--- config.mk ---
export PLATFORM = asap7
export DESIGN_NAME = debug_frame_initiator
export DESIGN_NICKNAME = d
export VERILOG_FILES = /design/src/rtl/debug_frame_initiator.sv
export SDC_FILE = /design/constraint.sdc
export NUM_CORES = 1
export LEC_CHECK = 0
export ABC_AREA = 1
export BUFFER_PORTS_ARGS = -buffer_cell BUFx2_ASAP7_75t_R
export CAP_MARGIN = 15
export CORE_ASPECT_RATIO = 1.4
export CORE_UTILIZATION = 54
export CORNER = BC
export DETAILED_ROUTE_END_ITERATION = 10
export PLACE_DENSITY = 0.79
export REMOVE_ABC_BUFFERS = 1
export SLEW_MARGIN = 20
export SYNTH_ARGS = -nofsm -noshare
export SYNTH_HDL_FRONTEND = slang
export SYNTH_SLANG_ARGS = --single-unit
export TNS_END_PERCENT = 100
--- constraint.sdc ---
# times in ps, capacitances in fF
create_clock -name clk -period 460 [get_ports clk]
set_clock_uncertainty 10 [all_clocks]
set_input_delay 46 -clock clk [delete_from_list [all_inputs] [get_ports clk]]
set_output_delay 46 -clock clk [all_outputs]
set_load 3 [all_outputs]
--- src/rtl/debug_frame_initiator.sv ---
// debug_frame_initiator
// Host-side initiator for the on-chip debug frame protocol. It latches one
// request, sends it as a 12-byte frame on the TX byte stream, then hunts for
// the 5A A5 sync pair on the RX stream and checks the 8-byte acknowledge.
//
// Optional build macro: DEBUG_INITIATOR_RETRY_EN
//   defined   - a failed exchange (status 1, 2 or 3) resends the latched frame
//               up to MAX_RETRY times before reporting the last status.
//   undefined - every failure is reported immediately; no retry counter.
module debug_frame_initiator #(
    parameter int unsigned TIMEOUT_CYCLES = 2000000,
    parameter int unsigned MAX_RETRY      = 3
) (
    input  logic        clk,
    input  logic        reset,
    input  logic        req_valid,
    output logic        req_ready,
    input  logic [7:0]  req_cmd,
    input  logic [31:0] req_addr,
    input  logic [31:0] req_data,
    output logic        tx_valid,
    output logic [7:0]  tx_byte,
    input  logic        tx_ready,
    input  logic        rx_valid,
    input  logic [7:0]  rx_byte,
    output logic        rsp_valid,
    output logic [1:0]  rsp_status,
    output logic [31:0] rsp_payload,
    output logic        busy
);

    // Wide enough to hold TIMEOUT_CYCLES itself.
    localparam int unsigned TW = $clog2(TIMEOUT_CYCLES + 1);

    localparam logic [7:0] SYNC0 = 8'h5A;
    localparam logic [7:0] SYNC1 = 8'hA5;

    localparam logic [1:0] ST_OK      = 2'd0;
    localparam logic [1:0] ST_CSUM    = 2'd1;
    localparam logic [1:0] ST_CMD     = 2'd2;
    localparam logic [1:0] ST_TIMEOUT = 2'd3;

    typedef enum logic [2:0] {
        S_IDLE,
        S_SEND,
        S_WAIT_SYNC0,
        S_WAIT_SYNC1,
        S_RECV,
        S_DONE
    } state_t;

    // Parameter guard: this block only elaborates for an unsupported
    // configuration (retry limit beyond the 4-bit counter, or a timeout too
    // short to let one byte through), making such a build easy to spot.
    generate
        if (MAX_RETRY > 15 || TIMEOUT_CYCLES < 2) begin : g_unsupported_params
        end
    endgenerate

    state_t        state_q, state_d;
    logic [3:0]    idx_q, idx_d;
    logic [7:0]    cmd_q, cmd_d;
    logic [31:0]   addr_q, addr_d;
    logic [31:0]   data_q, data_d;
    logic [TW-1:0] tmo_q, tmo_d;
    logic [7:0]    sum_q, sum_d;
    logic          cmd_ok_q, cmd_ok_d;
    logic [31:0]   pay_q, pay_d;

    logic          req_ready_q, req_ready_d;
    logic          tx_valid_q, tx_valid_d;
    logic [7:0]    tx_byte_q, tx_byte_d;
    logic          rsp_valid_q, rsp_valid_d;
    logic [1:0]    rsp_status_q, rsp_status_d;
    logic [31:0]   rsp_payload_q, rsp_payload_d;
    logic          busy_q, busy_d;

`ifdef DEBUG_INITIATOR_RETRY_EN
    logic [3:0]    retry_q, retry_d;
`endif

    // Exchange-finished signalling from the receive path to the retry/report logic.
    logic          finish;
    logic [1:0]    fin_status;
    logic [31:0]   fin_payload;

    // Checksummed body of the request: CMD, ADDR big-endian, DATA big-endian.
    logic [7:0]    body [9];
    logic [7:0]    body_sum;
    logic [7:0]    tx_csum;
    logic [7:0]    rx_sum;

    assign body[0] = cmd_q;

    generate
        for (genvar gi = 0; gi < 4; gi++) begin : g_body_fields
            assign body[1 + gi] = addr_q[31 - 8*gi -: 8];
            assign body[5 + gi] = data_q[31 - 8*gi -: 8];
        end
    endgenerate

    // Request checksum: negated mod-256 sum so CMD..CSUM add up to zero.
    always_comb begin
        body_sum = 8'h00;
        for (int i = 0; i < 9; i++) begin
            body_sum = body_sum + body[i];
        end
        tx_csum = 8'h00 - body_sum;
    end

    // Running reply sum including the byte arriving this cycle.
    assign rx_sum = sum_q + rx_byte;

    // Next-state and next-output computation for the whole exchange.
    always_comb begin
        state_d       = state_q;
        idx_d         = idx_q;
        cmd_d         = cmd_q;
        addr_d        = addr_q;
        data_d        = data_q;
        tmo_d         = tmo_q;
        sum_d         = sum_q;
        cmd_ok_d      = cmd_ok_q;
        pay_d         = pay_q;
        rsp_status_d  = rsp_status_q;
        rsp_payload_d = rsp_payload_q;
        finish        = 1'b0;
        fin_status    = ST_OK;
        fin_payload   = 32'h0;
`ifdef DEBUG_INITIATOR_RETRY_EN
        retry_d       = retry_q;
`endif

        case (state_q)
            S_IDLE: begin
                if (req_valid && req_ready_q) begin
                    cmd_d   = req_cmd;
                    addr_d  = req_addr;
                    data_d  = req_data;
                    idx_d   = 4'd0;
                    state_d = S_SEND;
`ifdef DEBUG_INITIATOR_RETRY_EN
                    retry_d = 4'd0;
`endif
                end
            end

            S_SEND: begin
                if (tx_valid_q && tx_ready) begin
                    if (idx_q == 4'd11) begin
                        state_d = S_WAIT_SYNC0;
                        tmo_d   = '0;
                    end else begin
                        idx_d = idx_q + 4'd1;
                    end
                end
            end

            S_WAIT_SYNC0, S_WAIT_SYNC1, S_RECV: begin
                // A byte arriving on the timeout cycle wins over the timeout.
                if (rx_valid) begin
                    tmo_d = '0;
                    case (state_q)
                        S_WAIT_SYNC0: begin
                            if (rx_byte == SYNC0) begin
                                state_d = S_WAIT_SYNC1;
                            end
                        end
                        S_WAIT_SYNC1: begin
                            if (rx_byte == SYNC1) begin
                                state_d = S_RECV;
                                idx_d   = 4'd0;
                                sum_d   = 8'h00;
                            end else if (rx_byte != SYNC0) begin
                                state_d = S_WAIT_SYNC0;
                            end
                        end
                        default: begin
                            sum_d = rx_sum;
                            idx_d = idx_q + 4'd1;
                            if (idx_q == 4'd0) begin
                                cmd_ok_d = (rx_byte == (cmd_q | 8'h80));
                            end else if (idx_q <= 4'd4) begin
                                pay_d = {pay_q[23:0], rx_byte};
                            end else begin
                                finish      = 1'b1;
                                fin_payload = pay_q;
                                if (rx_sum != 8'h00) begin
                                    fin_status = ST_CSUM;
                                end else if (!cmd_ok_q) begin
                                    fin_status = ST_CMD;
                                end else begin
                                    fin_status = ST_OK;
                                end
                            end
                        end
                    endcase
                end else if (tmo_q == TW'(TIMEOUT_CYCLES - 1)) begin
                    finish      = 1'b1;
                    fin_status  = ST_TIMEOUT;
                    fin_payload = 32'h0;
                end else begin
                    tmo_d = tmo_q + TW'(1);
                end
            end

            S_DONE: begin
                state_d = S_IDLE;
            end

            default: begin
                state_d = S_IDLE;
            end
        endcase

        // A finished exchange either restarts the frame or gets reported.
        if (finish) begin
`ifdef DEBUG_INITIATOR_RETRY_EN
            if (fin_status != ST_OK && retry_q < 4'(MAX_RETRY)) begin
                state_d = S_SEND;
                idx_d   = 4'd0;
                retry_d = retry_q + 4'd1;
            end else
`endif
            begin
                state_d       = S_DONE;
                rsp_status_d  = fin_status;
                rsp_payload_d = fin_payload;
            end
        end

        // Outputs are registered copies of what the next state implies, so
        // tx_ready never reaches tx_valid combinationally.
        req_ready_d = (state_d == S_IDLE);
        busy_d      = (state_d != S_IDLE);
        tx_valid_d  = (state_d == S_SEND);
        rsp_valid_d = (state_d == S_DONE);
        tx_byte_d   = 8'h00;
        if (state_d == S_SEND) begin
            case (idx_d)
                4'd0:    tx_byte_d = SYNC0;
                4'd1:    tx_byte_d = SYNC1;
                4'd11:   tx_byte_d = tx_csum;
                default: tx_byte_d = body[idx_d - 4'd2];
            endcase
        end
    end

    // State, datapath and registered outputs; reset abandons any exchange.
    always_ff @(posedge clk) begin
        if (reset) begin
            state_q       <= S_IDLE;
            idx_q         <= 4'd0;
            cmd_q         <= 8'h00;
            addr_q        <= 32'h0;
            data_q        <= 32'h0;
            tmo_q         <= '0;
            sum_q         <= 8'h00;
            cmd_ok_q      <= 1'b0;
            pay_q         <= 32'h0;
            req_ready_q   <= 1'b1;
            tx_valid_q    <= 1'b0;
            tx_byte_q     <= 8'h00;
            rsp_valid_q   <= 1'b0;
            rsp_status_q  <= 2'd0;
            rsp_payload_q <= 32'h0;
            busy_q        <= 1'b0;
`ifdef DEBUG_INITIATOR_RETRY_EN
            retry_q       <= 4'd0;
`endif
        end else begin
            state_q       <= state_d;
            idx_q         <= idx_d;
            cmd_q         <= cmd_d;
            addr_q        <= addr_d;
            data_q        <= data_d;
            tmo_q         <= tmo_d;
            sum_q         <= sum_d;
            cmd_ok_q      <= cmd_ok_d;
            pay_q         <= pay_d;
            req_ready_q   <= req_ready_d;
            tx_valid_q    <= tx_valid_d;
            tx_byte_q     <= tx_byte_d;
            rsp_valid_q   <= rsp_valid_d;
            rsp_status_q  <= rsp_status_d;
            rsp_payload_q <= rsp_payload_d;
            busy_q        <= busy_d;
`ifdef DEBUG_INITIATOR_RETRY_EN
            retry_q       <= retry_d;
`endif
        end
    end

    assign req_ready   = req_ready_q;
    assign tx_valid    = tx_valid_q;
    assign tx_byte     = tx_byte_q;
    assign rsp_valid   = rsp_valid_q;
    assign rsp_status  = rsp_status_q;
    assign rsp_payload = rsp_payload_q;
    assign busy        = busy_q;

endmodule

==> results of run 1 <==
## routing by layer
layer	wire length, µm	global-route usage, %
M2	1050	21.61
M5	122	3.775
M3	1629	23.43
M7	0	0
M4	243	2.498
M6	0	0
## flip-flops by register name, indices dropped and copies added, names as in the netlist, 8 cells and up
signal / cells
tmo_q: 21
cmd_q: 8
data_q: 32
pay_q: 32
rsp_payload: 32
sum_q: 8
tx_byte: 8
addr_q: 32
## worst paths after layout
kind | slack [ps] | startpoint | endpoint | depth (start not counted)
setup / recovery | 3 | addr_q[10]$_SDFFE_PP0P_ | tx_byte[7]$_SDFF_PP0_ | 17
hold / removal | 3 | rx_byte[2] | pay_q[2]$_SDFFE_PP0P_ | 2
setup reg to reg | 3 | addr_q[10]$_SDFFE_PP0P_ | tx_byte[7]$_SDFF_PP0_ | 17
hold reg to reg | 30 | tmo_q[19]$_SDFFE_PP0P_ | tmo_q[19]$_SDFFE_PP0P_ | 1
## final cells by class
type	count	area, µm²
fillers	1422	100.9
multi-input cells	741	83.97
flip-flops and latches	187	54.53
repair buffers	310	23.31
inverters	267	12.07
well taps	148	4.316
clock buffers	19	4.243
clock inverters	13	2.581
## synth_stat cells, drive strengths merged (5+ instances only)
| cell | n |
|---|---|
| NAND3 | 5 |
| DFFHQN | 187 |
| AND5 | 6 |
| OA21 | 137 |
| AND3 | 12 |
| OA211 | 54 |
| AOI21 | 38 |
| AND4 | 9 |
| FA | 51 |
| AO32 | 33 |
| OR4 | 7 |
| XOR2 | 33 |
| BUF | 61 |
| AND2 | 18 |
| XNOR2 | 8 |
| NAND2 | 132 |
| NOR2 | 99 |
| INV | 267 |
| AO21 | 31 |
| OAI21 | 50 |
## power breakdown
group          leakage, µW  switching (µW)  internal, µW
registers           0.0306            20.7           654
clock network      0.00554             281           292
logic               0.0837             534           620
## stage by stage
stage	hold slack (ps)	util [%]
after global routing	0.5260	64.71
after detailed placement	28.42	58.28
after CTS	0.2647	64.55
after floorplan	27.09	-
after global placement	27.98	58.21
final	2.883	64.71
## kinds of logic after synthesis
kind of cell	Yosys count	synth area share (%)
DFF	187	35.09
buffers and inverters	328	10.92
AOI/OAI and AO/OA	352	24.83
and+or+nand+nor	295	18.06
xor gates and xnor gates	41	4.231
adders and majority gates	53	6.867
## timing repair
item / 4_1_cts / 5_1_grt
resized for setup: 4 / 1
hold buffers: 148 / 3
setup endpoints to repair: 2 / 3
endpoints found under the hold margin: 83 / 3
setup buffers: 3 / 2
pin swaps: 14 / 8
==> impl_metrics.py, run 1 <==
metrics = {
    "power": {
        "p_per_area_nw_per_um2": 12980,
        "leakage_uw": 0.1198,
        "vdd_ir_drop_max_mv": 7.080,
        "finalPower_uw": 2402,
    },
    "worst_setup_path": {
        "cpMaxStageDelayCell": "FAx1",
        "path_class": "reg -> reg",
        "cp_data_arrival_time_ps": 500,
        "path_cells": "INVx1 > FAx1 > FAx1 > INVx1 > FAx1 > INVx1 > FAx1 > XOR2x2 > OAI21x1 > NAND2x2 > FAx1 > MAJx2 > AO21x1 > XOR2x2 > XOR2x2 > AOI22x1 > AOI21x1",
        "endpoint_kind": "flop",
        "cp_common_cell": "FAx1",
        "cpPeakStageDelay_ps": 52,
        "critPathRequiredTime_ps": 504,
        "critical-path-top-delay-family": "adder cells",
        "cp_num_buf_inv": 3,
        "crit_fanout": 2,
        "cp-start-kind": "flop",
    },
    "placement": {
        "place.gp.congestion": 0.5629,
        "pre_cts_slack_ps": -16.42,
        "dp_cells": 1497,
        "port_buffers": 130,
        "dp_hpwl_um": 2178,
        "placed_area_um2": 166.6,
    },
    "die": {
        "die_h_um": 22.07,
        "die_width_um": 16.34,
        "core_area_um2": 285.9,
        "ios": 131,
        "dieArea_um2": 360.6,
        "initial_core_util_pct": 54.35,
        "rows": 74,
    },
    "global_routing": {
        "grt_pass1_wl_um": 4979,
        "overflow": 0,
        "grt_use_total_pct": 10.59,
        "grt_max_degree": 65,
        "first_global_vias": 10856,
    },
    "detailed_routing": {
        "antenna_left": 0,
        "via_per_inst": 6.608,
        "dr.first_iter.drc_count": 253,
        "drc": 0,
        "drt_pass1_iterations": 4,
        "routedWlPerCell_um": 1.808,
        "dr_total_vias": 11135,
        "routed_wl_um": 3046,
    },
    "min_path": {
        "hold_path_class": "in -> reg",
    },
    "timing": {
        "setup_viol": 0,
        "hold_viol_final": 0,
        "max_freq_mhz": 2189,
        "fin_tns_setup_ps": 0,
        "period_needed_ps": 456.8,
        "timing_max_transition_violations_final": 0,
        "worst_slack_ps": 3.225,
        "fin_crit_sh_pct": 99.30,
        "rsz0062_at_grt": "true",
        "relSlewSlack_pct": 44.97,
        "tightest_slew_ps": 176.1,
    },
    "final_layout": {
        "nets": 1660,
        "layout_commonest_cell": "BUFx2",
        "drive_gt1_share_pct": 41.57,
        "area_growth_pct": 19.05,
        "n_antenna_cell": 0,
        "final_cell_mix": "281 x BUFx2, 247 x INVx1, 187 x DFFHQNx1, 137 x OA21x2, 120 x NAND2x1",
        "fin_area_um2": 185.0,
        "stdcell_count": 1685,
    },
    "yosys": {
        "ys_types": 37,
        "synthCells": 1256,
        "synth-seq-area-share_pct": 35.09,
        "synth_area_leaders": "DFFHQNx1 35%, OA21x2 9.0%, INVx1 7.1%",
        "yosysTopAreaCell": "DFFHQNx1",
        "synth_flop_cell": "DFFHQNx1",
        "ys_seq_elements": 187,
        "ys_warn_count": 1,
        "synthArstFlopShare_pct": 0,
        "postSynthAreaPerCell_um2": 0.1237,
        "netlist.area_leader.share_pct": 35.09,
        "syn_area_um2": 155.4,
    },
    "clock_network": {
        "tritoncts": "done",
        "clock_latency_ps": 66,
        "cts_max_level": 4,
        "cts_max_path_buffers": 2,
        "cts.sinks": 187,
        "root_buffer": "BUFx4",
        "clk_pin_slew_ps": 15,
        "cts_buffers": 17,
    },
    "run": {
        "drv_cap": 0,
    },
    "outcome": {
        "status": "finished clean",
    },
}
Power figures use the tool's default switching activity.
==> run 2: changes to the inputs <==
--- a/config.mk
+++ b/config.mk
@@ -5,7 +5,6 @@
 export SDC_FILE = /design/constraint.sdc
 export NUM_CORES = 1
 export LEC_CHECK = 0
-export ABC_AREA = 1
 export BUFFER_PORTS_ARGS = -buffer_cell BUFx2_ASAP7_75t_R
 export CAP_MARGIN = 15
 export CORE_ASPECT_RATIO = 1.4
==> impl_metrics.py, run 2 <==
metrics = {
    "detailed_routing": {
        "via_per_inst": 6.801,
        "drc": 0,
        "dr.first_iter.drc_count": 310,
        "drt_pass1_iterations": 4,
        "dr_total_vias": 10447,
        "routed_wl_um": 2922,
        "antenna_left": 0,
        "routedWlPerCell_um": 1.902,
    },
    "yosys": {
        "ys_types": 44,
        "syn_area_um2": 146.3,
        "synth_flop_cell": "DFFHQNx1",
        "yosysMostFrequentCell": "INVx1",
        "synthArstFlopShare_pct": 0,
        "synthCells": 1127,
        "ys_warn_count": 1,
        "yosys-top-cells-count": "202 x INVx1, 187 x DFFHQNx1, 138 x NAND2x1",
        "netlist.area_leader.share_pct": 37.27,
        "postSynthAreaPerCell_um2": 0.1298,
        "ys_seq_elements": 187,
        "synth-seq-area-share_pct": 37.27,
        "yosysTopAreaCell": "DFFHQNx1",
        "synth_area_leaders": "DFFHQNx1 37%, OA211x2 9.1%, NAND2x1 8.3%",
    },
    "clock_network": {
        "cts_max_path_buffers": 2,
        "clk_pin_slew_ps": 16,
        "cts_buffers": 17,
        "clock_latency_ps": 66,
        "root_buffer": "BUFx4",
        "tritoncts": "done",
        "cts_max_level": 4,
        "cts.sinks": 187,
    },
    "final_layout": {
        "final_util_pct": 65.55,
        "drive_gt1_share_pct": 44.05,
        "final_cell_mix": "261 x BUFx2, 199 x INVx1, 187 x DFFHQNx1, 138 x NAND2x1, 114 x OA211x2",
        "fillCellCount": 1280,
        "area_growth_pct": 19.18,
        "regArea_um2": 54.53,
        "n_antenna_cell": 0,
        "stdcell_count": 1536,
        "multi_input_area_um2": 78.25,
        "nets": 1517,
        "layout_commonest_cell": "BUFx2",
    },
    "timing": {
        "hold_viol_final": 0,
        "holdWs_ps": 2.581,
        "tightest_slew_ps": 210.4,
        "period_needed_ps": 488.6,
        "relSlewSlack_pct": 34.24,
        "fin_crit_sh_pct": 106.2,
        "worst_slack_ps": -28.56,
        "rsz0062_at_grt": "true",
        "setup_viol": 2,
        "timing_max_transition_violations_final": 0,
        "fin_tns_setup_ps": -40.63,
        "max_freq_mhz": 2047,
    },
    "die": {
        "initial_core_util_pct": 55.00,
        "dieArea_um2": 341.7,
        "die_h_um": 21.48,
        "rows": 71,
        "core_area_um2": 266.0,
        "ios": 131,
        "die_width_um": 15.91,
    },
    "outcome": {
        "violations": "setup timing",
        "status": "finished with violations",
    },
    "global_routing": {
        "grt_use_total_pct": 10.55,
        "grt_max_degree": 98,
        "overflow": 0,
        "first_global_vias": 10134,
        "grt_pass1_wl_um": 4687,
    },
    "power": {
        "internal_power_uw": 1641,
        "p_sw_uw": 818.0,
        "vdd_ir_drop_max_mv": 8.014,
        "finalPower_uw": 2459,
        "seq_power_share_pct": 27.8,
        "leakage_uw": 0.1137,
        "clkPwrFrac_pct": 22.7,
        "switching_share_pct": 33.27,
        "p_comb_share_pct": 49.5,
        "p_per_area_nw_per_um2": 14100,
    },
    "run": {
        "drv_cap": 0,
    },
    "worst_setup_path": {
        "crit_fanout": 4,
        "ff2ff_path_depth": 18,
        "r2r-start": "addr_q[11]$_SDFFE_PP0P_",
        "critPathRequiredTime_ps": 500,
        "timing.rr.end": "tx_byte[7]$_SDFF_PP0_",
        "path_class": "reg -> reg",
        "r2r_slack_ps": -29,
        "cp_data_arrival_time_ps": 529,
        "cp-start-kind": "flop",
        "endpoint_kind": "flop",
    },
    "placement": {
        "port_buffers": 130,
        "place.gp.congestion": 0.5698,
        "dp_hpwl_um": 2105,
        "dp_cells": 1371,
    },
    "min_path": {
        "min_path_cells": 3,
        "hold_path_class": "in -> reg",
        "min_from": "req_addr[14]",
        "worstHoldEndpoint": "addr_q[14]$_SDFFE_PP0P_",
    },
}
[run 2: cell types whose count changed after synthesis, moves of 17 or more]
cell	before	now
AND2x2	17	58
AO32x1	33	0
AOI21x1	38	11
INVx1	253	202
NAND2x1	121	138
NOR2x1	90	27
OA211x2	54	114
OA21x2	137	31
OAI21x1	50	9
OAI22x1	0	32
OR3x1	0	29
XNOR2x2	8	32
XOR2x2	33	13
[run 2: how the worst max path moves through the flow]
stage | start | endpoint
global placement | addr_q[11]$_SDFFE_PP0P_ | tx_byte[7]$_SDFF_PP0_
detailed placement | addr_q[11]$_SDFFE_PP0P_ | tx_byte[7]$_SDFF_PP0_
floorplan | state_q[2]$_SDFF_PP0_ | tx_byte[2]$_SDFF_PP0_
CTS | addr_q[3]$_SDFFE_PP0P_ | tx_byte[7]$_SDFF_PP0_
global route | addr_q[11]$_SDFFE_PP0P_ | tx_byte[7]$_SDFF_PP0_
finish | addr_q[11]$_SDFFE_PP0P_ | tx_byte[7]$_SDFF_PP0_
[run 2: layout make-up]
class | count | share of cell area (%)
Inverter | 204 | 5.176
Timing Repair Buffer | 295 | 12.65
Multi-Input combinational cell | 676 | 44.87
Clock buffer | 21 | 2.517
Tap cell | 142 | 2.375
Clock inverter | 11 | 1.137
Sequential cell | 187 | 31.27
[run 2: power by group through the flow]
stage | sequential, µW | clock (µW) | combinational [µW]
2_1_floorplan | 704 | 0 | 1060
3_3_place_gp | 704 | 0 | 1140
3_5_place_dp | 704 | 0 | 1160
4_1_cts | 684 | 561 | 1200
5_1_grt | 685 | 580 | 1260
6_report | 684 | 559 | 1220
[run 2: per-layer routing]
layer	global-route usage, %	vias to the layer above	part of all wire (%)	routed length, µm
M1	-	4125	-	-
M2	22.00	5677	34	1007
M3	23.05	538	53	1546
M4	2.813	107	8.5	247
M5	3.247	0	4.1	121
M6	0	0	0	0
M7	0	-	0	0
[run 2: critical path: stages, from the launching register on]
cell      delay, ps
DFFHQNx1         43
INVx2             9
FAx1             39
BUFx3            18
FAx1             29
INVx1            14
FAx1             32
INVx1            14
FAx1             44
FAx1             52
NAND2x1          21
FAx1             27
OA21x2           23
AO21x1           15
AO22x2           19
XNOR2x2          21
XNOR2x2          21
AOI21x1           8
OAI22x1          12
[run 2: kinds of logic (layout without fill, tap and decap cells)]
logic type	count (synthesis)	in the layout	share of synthesized area (%)
flops	187	187	37.27
buf+inv	264	531	9.268
compound gates	249	249	20.59
simple gates	328	328	20.53
xor+xnor	46	46	5.052
fa+ha+maj	53	53	7.294
[run 2: metrics by stage]
step,area (µm²),setup WS (ps)
final,174.4,-28.56
after detailed placement,158.2,-26.96
after CTS,172.0,-31.97
after floorplan,141.7,-102.4
after global placement,158.2,-16.99
after global routing,174.4,-41.37
[run 2: timing repair]
action	CTS	global route
cloned	0	0
hold buffers	100	31
pin swaps	7	4
gates resized for setup	0	3
setup endpoints to repair	2	3
setup buffers	1	1
endpoints found under the hold margin	79	31
